File: config.mk
export PLATFORM = ihp-sg13g2
export DESIGN_NAME = sig_bundle_xcvr
export DESIGN_NICKNAME = d
export VERILOG_FILES = /design/src/rtl/sig_bundle_xcvr.sv
export SDC_FILE = /design/constraint.sdc
export NUM_CORES = 1
export LEC_CHECK = 0
export ABC_AREA = 1
export BUFFER_PORTS_ARGS = -buffer_cell sg13g2_buf_2
export CORE_UTILIZATION = 29
export CTS_BUF_LIST = sg13g2_buf_16
export DETAILED_ROUTE_END_ITERATION = 6
export GPL_TIMING_DRIVEN = 1
export PLACE_DENSITY = 0.51
export SYNTH_ARGS = -nofsm -noshare
export SYNTH_HDL_FRONTEND = slang
export SYNTH_SLANG_ARGS = --single-unit
export TNS_END_PERCENT = 20
File: constraint.sdc
create_clock -name i_clk -period 3.1 [get_ports i_clk]
set_input_delay 0.93 -clock i_clk [delete_from_list [all_inputs] [get_ports i_clk]]
set_output_delay 0.93 -clock i_clk [all_outputs]
set_load 0.02 [all_outputs]
File: src/rtl/sig_bundle_xcvr.sv
// sig_bundle_xcvr: packs an upstream byte stream into six-byte request bundles
// for sub2 (strobe e, tag f, bytes g/h) and replays sub2's returned bundles
// (strobe i, tag j, bytes k/l) downstream as a byte stream, flagging tag errors.
module sig_bundle_xcvr #(
  parameter int MAX_OUT = 2
) (
  input  logic             i_clk,
  input  logic             i_rst,
  // upstream byte stream
  input  logic             i_byte_valid,
  input  logic [7:0]       i_byte_data,
  output logic             o_byte_ready,
  // request bundle towards sub2
  output logic             o_sig_e,
  output logic [1:0]       o_sig_f,
  output logic [0:2][7:0]  o_sig_g,
  output logic [7:0]       o_sig_h [3],
  // response bundle from sub2
  input  logic             i_sig_i,
  input  logic [1:0]       i_sig_j,
  input  logic [0:2][7:0]  i_sig_k,
  input  logic [7:0]       i_sig_l [3],
  // downstream byte stream
  output logic             o_rsp_valid,
  output logic [7:0]       o_rsp_data,
  input  logic             i_rsp_ready,
  // sticky protocol error
  output logic             o_tag_err
);

  // Counters hold 0..MAX_OUT (at most 4), so three bits always suffice.
  localparam logic [2:0] MAX_CNT = 3'(MAX_OUT);
  localparam int         PW      = (MAX_OUT > 1) ? $clog2(MAX_OUT) : 1;
  localparam logic [PW-1:0] PTR_LAST = PW'(MAX_OUT - 1);

  typedef enum logic {
    FILL = 1'b0,
    SEND = 1'b1
  } tx_state_e;

  // ---------------------------------------------------------------------------
  // TX side
  // ---------------------------------------------------------------------------
  tx_state_e  state_q, state_d;
  logic [2:0] idx_q;          // byte slot being filled, 0..5
  logic [1:0] slot;           // position of idx_q inside g (0..2) or h (0..2)
  logic       fill_hs;        // upstream byte accepted this cycle
  logic       send_ok;        // room for another outstanding bundle

  // ---------------------------------------------------------------------------
  // RX side
  // ---------------------------------------------------------------------------
  logic [2:0]    outstanding_q;  // bundles sent and not yet fully drained
  logic [2:0]    count_q;        // entries held in the response FIFO
  logic [2:0]    pending;        // bundles sent whose response is still due
  logic [PW-1:0] wr_ptr_q;
  logic [PW-1:0] rd_ptr_q;
  logic [2:0]    rd_idx_q;       // byte of the head entry being offered, 0..5
  logic [1:0]    exp_tag_q;      // tag the next accepted response should carry
  logic          push;
  logic          pop;
  logic          rsp_hs;
  logic [7:0]    mem [MAX_OUT][6];

  assign send_ok = (outstanding_q < MAX_CNT);
  assign slot    = (idx_q < 3'd3) ? idx_q[1:0] : 2'(idx_q - 3'd3);

  // TX next-state and handshake outputs.
  // NOTE: every signal written here gets a default first, so no path through
  // the case statement can leave one unassigned and infer a latch.
  always_comb begin
    state_d      = state_q;
    o_byte_ready = 1'b0;
    o_sig_e      = 1'b0;
    fill_hs      = 1'b0;
    case (state_q)
      FILL: begin
        // Held low while reset is asserted so every output reads 0 in reset.
        o_byte_ready = !i_rst;
        fill_hs      = i_byte_valid;
        if (fill_hs && idx_q == 3'd5) begin
          state_d = SEND;
        end
      end
      SEND: begin
        if (send_ok) begin
          o_sig_e = 1'b1;
          state_d = FILL;
        end
      end
      default: state_d = FILL;
    endcase
  end

  // TX state register.
  // NOTE: sequential state is only ever updated with non-blocking assignments
  // so every register samples the pre-edge values of its neighbours.
  always_ff @(posedge i_clk or posedge i_rst) begin
    if (i_rst) begin
      state_q <= FILL;
    end else begin
      state_q <= state_d;
    end
  end

  // TX datapath: fill the request slots, advance the byte index and the tag.
  always_ff @(posedge i_clk or posedge i_rst) begin
    if (i_rst) begin
      idx_q   <= '0;
      o_sig_f <= '0;
      o_sig_g <= '0;
      o_sig_h <= '{default: '0};
    end else begin
      if (fill_hs) begin
        if (idx_q < 3'd3) begin
          o_sig_g[slot] <= i_byte_data;
        end else begin
          o_sig_h[slot] <= i_byte_data;
        end
        idx_q <= (idx_q == 3'd5) ? 3'd0 : idx_q + 3'd1;
      end
      if (o_sig_e) begin
        o_sig_f <= o_sig_f + 2'd1;
        idx_q   <= '0;
      end
    end
  end

  // ---------------------------------------------------------------------------
  // RX capture and drain
  // ---------------------------------------------------------------------------
  assign pending     = outstanding_q - count_q;
  assign push        = i_sig_i && (pending != 3'd0);
  assign o_rsp_valid = (count_q != 3'd0);
  assign rsp_hs      = o_rsp_valid && i_rsp_ready;
  assign pop         = rsp_hs && (rd_idx_q == 3'd5);
  // Gated by valid so the unreset storage never reaches the output.
  assign o_rsp_data  = o_rsp_valid ? mem[rd_ptr_q][rd_idx_q] : 8'h00;

  // Response storage write port.
  // NOTE: the storage array has no reset; its contents are only observable
  // through entries counted by count_q, which is reset.
  always_ff @(posedge i_clk) begin
    if (push) begin
      mem[wr_ptr_q][0] <= i_sig_k[0];
      mem[wr_ptr_q][1] <= i_sig_k[1];
      mem[wr_ptr_q][2] <= i_sig_k[2];
      mem[wr_ptr_q][3] <= i_sig_l[0];
      mem[wr_ptr_q][4] <= i_sig_l[1];
      mem[wr_ptr_q][5] <= i_sig_l[2];
    end
  end

  // RX control: pointers, tag checking, sticky error and drain position.
  always_ff @(posedge i_clk or posedge i_rst) begin
    if (i_rst) begin
      wr_ptr_q  <= '0;
      rd_ptr_q  <= '0;
      rd_idx_q  <= '0;
      exp_tag_q <= '0;
      o_tag_err <= 1'b0;
    end else begin
      if (push) begin
        wr_ptr_q  <= (wr_ptr_q == PTR_LAST) ? '0 : wr_ptr_q + 1'b1;
        exp_tag_q <= exp_tag_q + 2'd1;
        if (i_sig_j != exp_tag_q) begin
          o_tag_err <= 1'b1;
        end
      end
      // A response with nothing pending is dropped and flagged.
      if (i_sig_i && pending == 3'd0) begin
        o_tag_err <= 1'b1;
      end
      if (rsp_hs) begin
        rd_idx_q <= pop ? 3'd0 : rd_idx_q + 3'd1;
      end
      if (pop) begin
        rd_ptr_q <= (rd_ptr_q == PTR_LAST) ? '0 : rd_ptr_q + 1'b1;
      end
    end
  end

  // Occupancy counters; simultaneous increment and decrement cancel out.
  always_ff @(posedge i_clk or posedge i_rst) begin
    if (i_rst) begin
      count_q       <= '0;
      outstanding_q <= '0;
    end else begin
      case ({push, pop})
        2'b10:   count_q <= count_q + 3'd1;
        2'b01:   count_q <= count_q - 3'd1;
        default: count_q <= count_q;
      endcase
      case ({o_sig_e, pop})
        2'b10:   outstanding_q <= outstanding_q + 3'd1;
        2'b01:   outstanding_q <= outstanding_q - 3'd1;
        default: outstanding_q <= outstanding_q;
      endcase
    end
  end

endmodule

==> results.toml, run 1 <==
[grt]
grtUsageTotal_pct = 5.794
grt.overflow.total = 0
antenna_found_initial = 0
grt_max_degree = 17
grt_pass1_vias = 6456
grt_pass1_wl_um = 44060

[worst_setup_path]
worstPathMaxFanout = 8
critPathKind = "reg2out"
endpoint_kind = "output port"
required_ps = 2170
slowest_delay_ps = 230
start_kind = "flip-flop"
cp.arrival_ps = 1670
path_cells = "buf_1 > buf_1 > buf_1 > o21ai_1 > o21ai_1 > nand2_1 > nand2_1 > nand2_1 > a21oi_1 > buf_2"
slowest_stage = "dfrbpq_1"

[logic_synthesis]
synth_area_mm2 = 0.01433
netlist_instances = 852
avgSynthCellArea_um2 = 16.82
ys_ff_latch = 164
ys_warn_count = 1
synthFlopType = "dfrbpq_1"
ys_types = 27
ys_seq_area_share_pct = 56.08

[cts]
cts_tree = "built"
clkTransAtPathRegs_ps = 20
clk_latency_ps = 290
cts_resized = 0
cts_setup_buffers = 0
cts_buffers = 49
clockRootBuffer = "buf_16"
hold_buffers = 0
cts_buffer_depth = 3
cts.htree.levels = 5
clock-sinks = 164

[drt]
vias = 6143
wl_per_cell_um = 25.02
drt_pass1_iterations = 4
detail_route.vias_per_cell = 5.342
ant_nets = 0
drtIter0Drc = 287
routed_wl_um = 28770
drc = 0

[timing]
max_freq_mhz = 384.2
finalSetupViolations = 0
fin_skew_ps = 13.42
drv_fanout = 1
hold_viol = 0
setup_tns_ps = 0
slew_headroom_pct = 78.17
setup_slack_ps = 497.3
finalCriticalPeriod_ps = 2603
slew_viol_final = 0
finalCritPeriodShare_pct = 83.96
tightestPinTransition_ps = 547.3
rsz0062_at_grt = "false"

[die]
placementRows = 58
taps = 0
chipHeight_um = 257.3
core_mm2 = 0.04862
fp.dieArea_mm2 = 0.06619
ios = 125
start_util_pct = 29.47
fp.dieW_um = 257.3

[power]
seqPwrFrac_pct = 45.2
p_leak_uw = 2.031
vdd_drop_max_v = 0.007461
powerDensity_mw_per_mm2 = 572.5
clockPowerShare_pct = 30.7
p_switching_uw = 2757
p_int_uw = 7477
switching_share_pct = 26.94
p_comb_share_pct = 24.1
power_uw = 10240

[outcome]
violations = "fanout limit"
status = "finished, violations left"

[place]
io_buffers = 124
placed_area_mm2 = 0.01563
post-place-ws_ps = 803.0
dp_hpwl_um = 22250
gp_congestion = 0.4767

[min_path]
hp-class = "reg2reg"

[flow_run]
drv_cap = 0

[layout]
stdcell_area_mm2 = 0.01788
nNetsFinal = 1211
syn2layout_area_growth_pct = 24.80
n_antenna_cell = 0
layout-drive-gt1-share_pct = 16.61
[cells in the final DEF (no fill, tap or decap), drive strengths merged]
cell type	synthesis	final
nor2	22	22
tiehi	1	96
buf	49	248
a22oi	5	5
nor2b	1	1
a21o	8	8
nand3b	1	1
nand4	2	2
nand3	23	23
xnor2	15	15
nor3	2	2
inv	103	107
o21ai	185	185
xor2	2	2
nand2	196	196
dfrbpq	164	164
nand2b	40	40
a21oi	33	33
[worst max-delay path, delay by kind of cell (launching register included)]
kind / cells / cell delay [ps]
AOI/OAI and AO/OA: 3 / 320
buffers and inverters: 4 / 660
DFF: 1 / 230
and+or+nand+nor: 3 / 190
[per-layer routing]
| layer | part of all wire, % | vias to the layer above | GRT usage [%] | routed length (um) |
|---|---|---|---|---|
| Metal1 | - | 3360 | - | - |
| Metal2 | 52 | 2744 | 13.38 | 14880 |
| Metal3 | 48 | 39 | 10.07 | 13740 |
| Metal4 | 0.52 | 0 | 0 | 149 |
| Metal5 | 0 | - | 0 | 0 |
[per-stage QoR]
step,hold slack [ps],util (%),cells
6_report,280.4,36.77,1150
2_1_floorplan,264.2,-,947
5_1_grt,298.1,36.77,1150
4_1_cts,284.0,36.77,1150
3_3_place_gp,270.0,32.16,1097
3_5_place_dp,275.9,32.16,1097
[power groups by stage]
stage	clock (uW)	sequential, uW	combinational, uW
CTS	3180	4640	2500
detailed placement	0	4660	2480
finish	3150	4620	2470
global placement	0	4660	2460
global route	3290	4710	2800
floorplan	0	4660	1930
[Yosys cell counts (5+ instances only)]
| cell | n | area, um^2 |
|---|---|---|
| a21o_1 | 8 | 101.6 |
| a21oi_1 | 33 | 299.4 |
| a22oi_1 | 5 | 54.24 |
| buf_1 | 6 | 43.55 |
| buf_16 | 11 | 499.0 |
| buf_2 | 13 | 117.9 |
| buf_4 | 6 | 87.09 |
| buf_8 | 13 | 306.6 |
| dfrbpq_1 | 164 | 8034 |
| inv_1 | 98 | 533.4 |
| nand2_1 | 189 | 1372 |
| nand2_2 | 7 | 76.20 |
| nand2b_1 | 38 | 344.7 |
| nand3_1 | 23 | 208.7 |
| nor2_1 | 21 | 152.4 |
| o21ai_1 | 185 | 1678 |
| xnor2_1 | 15 | 217.7 |
[state kept, by name, summed over array words and instances, names as in the netlist]
name           cells
count_q            3
exp_tag_q          2
idx_q              3
mem               96
o_sig_f            2
o_sig_g           24
o_sig_h           24
o_tag_err          1
outstanding_q      3
rd_idx_q           3
rd_ptr_q           1
state_q            1
wr_ptr_q           1
[worst paths after layout]
check / start / endpoint / slack [ps] / cells after the start
setup / recovery: rd_ptr_q$_DFFE_PP0P_ / o_rsp_data[0] / 500 / 10
hold / removal: o_sig_f[1]$_DFFE_PP0P_ / o_sig_f[1]$_DFFE_PP0P_ / 280 / 1
max in group asynchronous: i_rst / o_sig_h[0]$_DFFE_PP0P_ / 1470 / 5
hold reg to reg: o_sig_f[1]$_DFFE_PP0P_ / o_sig_f[1]$_DFFE_PP0P_ / 280 / 1
min in group asynchronous: i_rst / o_sig_f[1]$_DFFE_PP0P_ / 970 / 2
setup reg to reg: count_q[0]$_DFFE_PP0P_ / mem[0][44]$_DFFE_PP_ / 1510 / 10
[layout make-up]
class | instances | area, um^2
fill | 3122 | 30740
timing repair buffer | 199 | 1673
multi-input combinational | 535 | 4639
inverter | 103 | 591.5
clock buffer | 49 | 2223
tie | 96 | 696.7
sequential | 164 | 8034
clock inverter | 4 | 21.77
[kinds of logic (layout without fill, tap and decap cells)]
logic type      Yosys count  in the layout  share of synthesized area (%)
compound gates          231            231                          14.89
xor+xnor                 17             17                          1.722
buf+inv                 152            355                          11.49
flops                   164            164                          56.08
other cells               1             96                        0.05066
simple gates            287            287                          15.77
Power figures use the tool's default switching activity.
==> run 2, diff against run 1 <==
--- a/config.mk
+++ b/config.mk
@@ -5,7 +5,7 @@
 export SDC_FILE = /design/constraint.sdc
 export NUM_CORES = 1
 export LEC_CHECK = 0
-export ABC_AREA = 1
+export ABC_AREA = 0
 export BUFFER_PORTS_ARGS = -buffer_cell sg13g2_buf_2
 export CORE_UTILIZATION = 29
 export CTS_BUF_LIST = sg13g2_buf_16
==> constraint.sdc (replaced) <==
create_clock -name i_clk -period 2.6 [get_ports i_clk]
set_input_delay 0.78 -clock i_clk [delete_from_list [all_inputs] [get_ports i_clk]]
set_output_delay 0.78 -clock i_clk [all_outputs]
set_load 0.02 [all_outputs]
==> run 2 against run 1 <==
Against the previous run:
- the run still ends with fanout limit unresolved
- clock skew down 3.4 ps
- sequential share of layout area up 2.2 points
- highest routed layer unchanged
- hold slack got worse by 6.2 ps
- critical path depth decreased by 4
- clock power is 18% higher
- combinational power is 25% higher
- first-iteration DRC count down 71%
==> results.toml, run 2 <==
[drt]
drtIter0Drc = 82
wl_metal3_um = 11630
routed_wl_um = 25400
metal2_length_um = 13700
detail_route.vias_per_cell = 5.640
drc = 0
wl_per_cell_um = 33.82
ant_nets = 0
drt_pass1_iterations = 4
topRoutingLayerUsed = "Metal4"
metal4WireLength_um = 69
vias = 4236

[logic_synthesis]
synthFlopType = "dfrbpq_1"
yosysMostFrequentCell = "dfrbpq_1"
ys_warn_count = 1
synth_area_mm2 = 0.01317
ys_types = 34
ys_seq_area_share_pct = 60.99
avgSynthCellArea_um2 = 28.33
netlist_instances = 465
ys_ff_latch = 164
yosys-top-cells-count = "164 x dfrbpq_1, 143 x mux2_1, 23 x mux4_1"
yosys.area.top_type_share_pct = 60.99
netlist_top_cells_area = "dfrbpq_1 61%, mux2_1 20%, mux4_1 6.7%"
yosys.area.top_type = "dfrbpq_1"

[cts]
clockRootBuffer = "buf_16"
cts_buffers = 49
cts_tree = "built"
cts_buffer_depth = 3
cts.htree.levels = 5
cts_resized = 0
cts_setup_buffers = 0
clk_latency_ps = 290
clock-sinks = 164
hold_buffers = 0
clkTransAtPathRegs_ps = 20

[power]
powerDensity_mw_per_mm2 = 730.3
vdd_drop_max_v = 0.004787
p_leak_uw = 1.894

[timing]
tightestPinTransition_ps = 418.5
finalSetupViolations = 0
fin_skew_ps = 9.974
slew_headroom_pct = 83.31
setup_tns_ps = 0
finalCritPeriodShare_pct = 90.32
rsz0062_at_grt = "false"
finalCriticalPeriod_ps = 2348
fin_hold_ws_ps = 274.2
drv_fanout = 1
slew_viol_final = 0
setup_slack_ps = 251.6
max_freq_mhz = 425.8
hold_viol = 0

[die]
chipHeight_um = 248.1
ios = 125
core_mm2 = 0.04501
fp.dieW_um = 248.1
fp.dieArea_mm2 = 0.06157
placementRows = 56
taps = 0
start_util_pct = 29.26

[layout]
n_antenna_cell = 0
layout-drive-gt1-share_pct = 26.23
largest_reg_flops = 96
fin_util_pct = 37.88
layout_common_cells = "164 x dfrbpq_1, 143 x mux2_1, 132 x buf_2"
nNetsFinal = 812
stdcell_area_mm2 = 0.01705
syn2layout_area_growth_pct = 29.44
layout_commonest_cell = "dfrbpq_1"
regMostFlops = "mem"
largestRegisters = "mem x96, o_sig_g x24, o_sig_h x24"

[min_path]
hp-class = "reg2reg"

[place]
gp_congestion = 0.4989
post-place-ws_ps = 516.0
io_buffers = 124
dp_hpwl_um = 19610
placed_area_mm2 = 0.01481

[worst_setup_path]
cp.arrival_ps = 1570
required_ps = 1820
start_kind = "flip-flop"
critPathKind = "reg2out"
endpoint_kind = "output port"
worstPathMaxFanout = 8

[grt]
grt_pass1_wl_um = 38210
antenna_found_initial = 0
grt.overflow.total = 0
grt_pass1_vias = 4916
grt_max_degree = 17
grtUsageTotal_pct = 5.545

[outcome]
status = "finished, violations left"
violations = "fanout limit"

[flow_run]
drv_cap = 0
run 2: cells by family (layout without fill, tap and decap cells):
logic type	Yosys count	count (layout)	share of synthesized area [%]
flops	164	164	60.99
xor+xnor	20	20	2.204
buf+inv	35	226	4.187
mux	174	174	27.56
other cells	1	96	0.05510
simple gates	48	48	3.223
compound gates	23	23	1.774
run 2: area by class of cell:
class                      count  area (um^2)
timing repair buffer         166         1452
tie                           96        696.7
multi-input combinational    265         4580
fill                        2671        27960
clock buffer                  49         2223
inverter                       7        43.55
sequential                   164         8034
clock inverter                 4        21.77
run 2: final timing paths:
| kind | from | end | slack [ps] | cells after the start |
|---|---|---|---|---|
| max reg2reg | outstanding_q[1]$_DFFE_PP0P_ | mem[1][4]$_DFFE_PP_ | 890 | 7 |
| max in group asynchronous | i_rst | o_sig_g[1]$_DFFE_PP0P_ | 1240 | 5 |
| min reg2reg | o_sig_f[1]$_DFFE_PP0P_ | o_sig_f[1]$_DFFE_PP0P_ | 270 | 1 |
| min in group asynchronous | i_rst | o_sig_h[14]$_DFFE_PP0P_ | 810 | 2 |
| min | o_sig_f[1]$_DFFE_PP0P_ | o_sig_f[1]$_DFFE_PP0P_ | 270 | 1 |
| max | rd_ptr_q$_DFFE_PP0P_ | o_rsp_data[7] | 250 | 6 |
run 2: report_power, final:
group / switching [uW] / internal, uW
combinational: 1310 / 1770
sequential: 513 / 5130
clock: 993 / 2730
total: 2820 / 9630
run 2: stage by stage:
stage / cells / total power [uW]
2_1_floorplan: 560 / 7954
3_3_place_gp: 698 / 8745
3_5_place_dp: 698 / 8818
4_1_cts: 751 / 12580
5_1_grt: 751 / 12980
6_report: 751 / 12450
run 2: metal layers:
layer	vias up	GRT usage (%)
Metal1	2309	-
Metal2	1918	13.45
Metal3	9	9.145
Metal4	0	0
Metal5	-	0
run 2: critical path: stages (launching register included):
cell      delay (ps)
dfrbpq_1         340
buf_2            240
buf_4            210
mux4_1           250
nand2_1           50
a21oi_1           80
buf_2            120
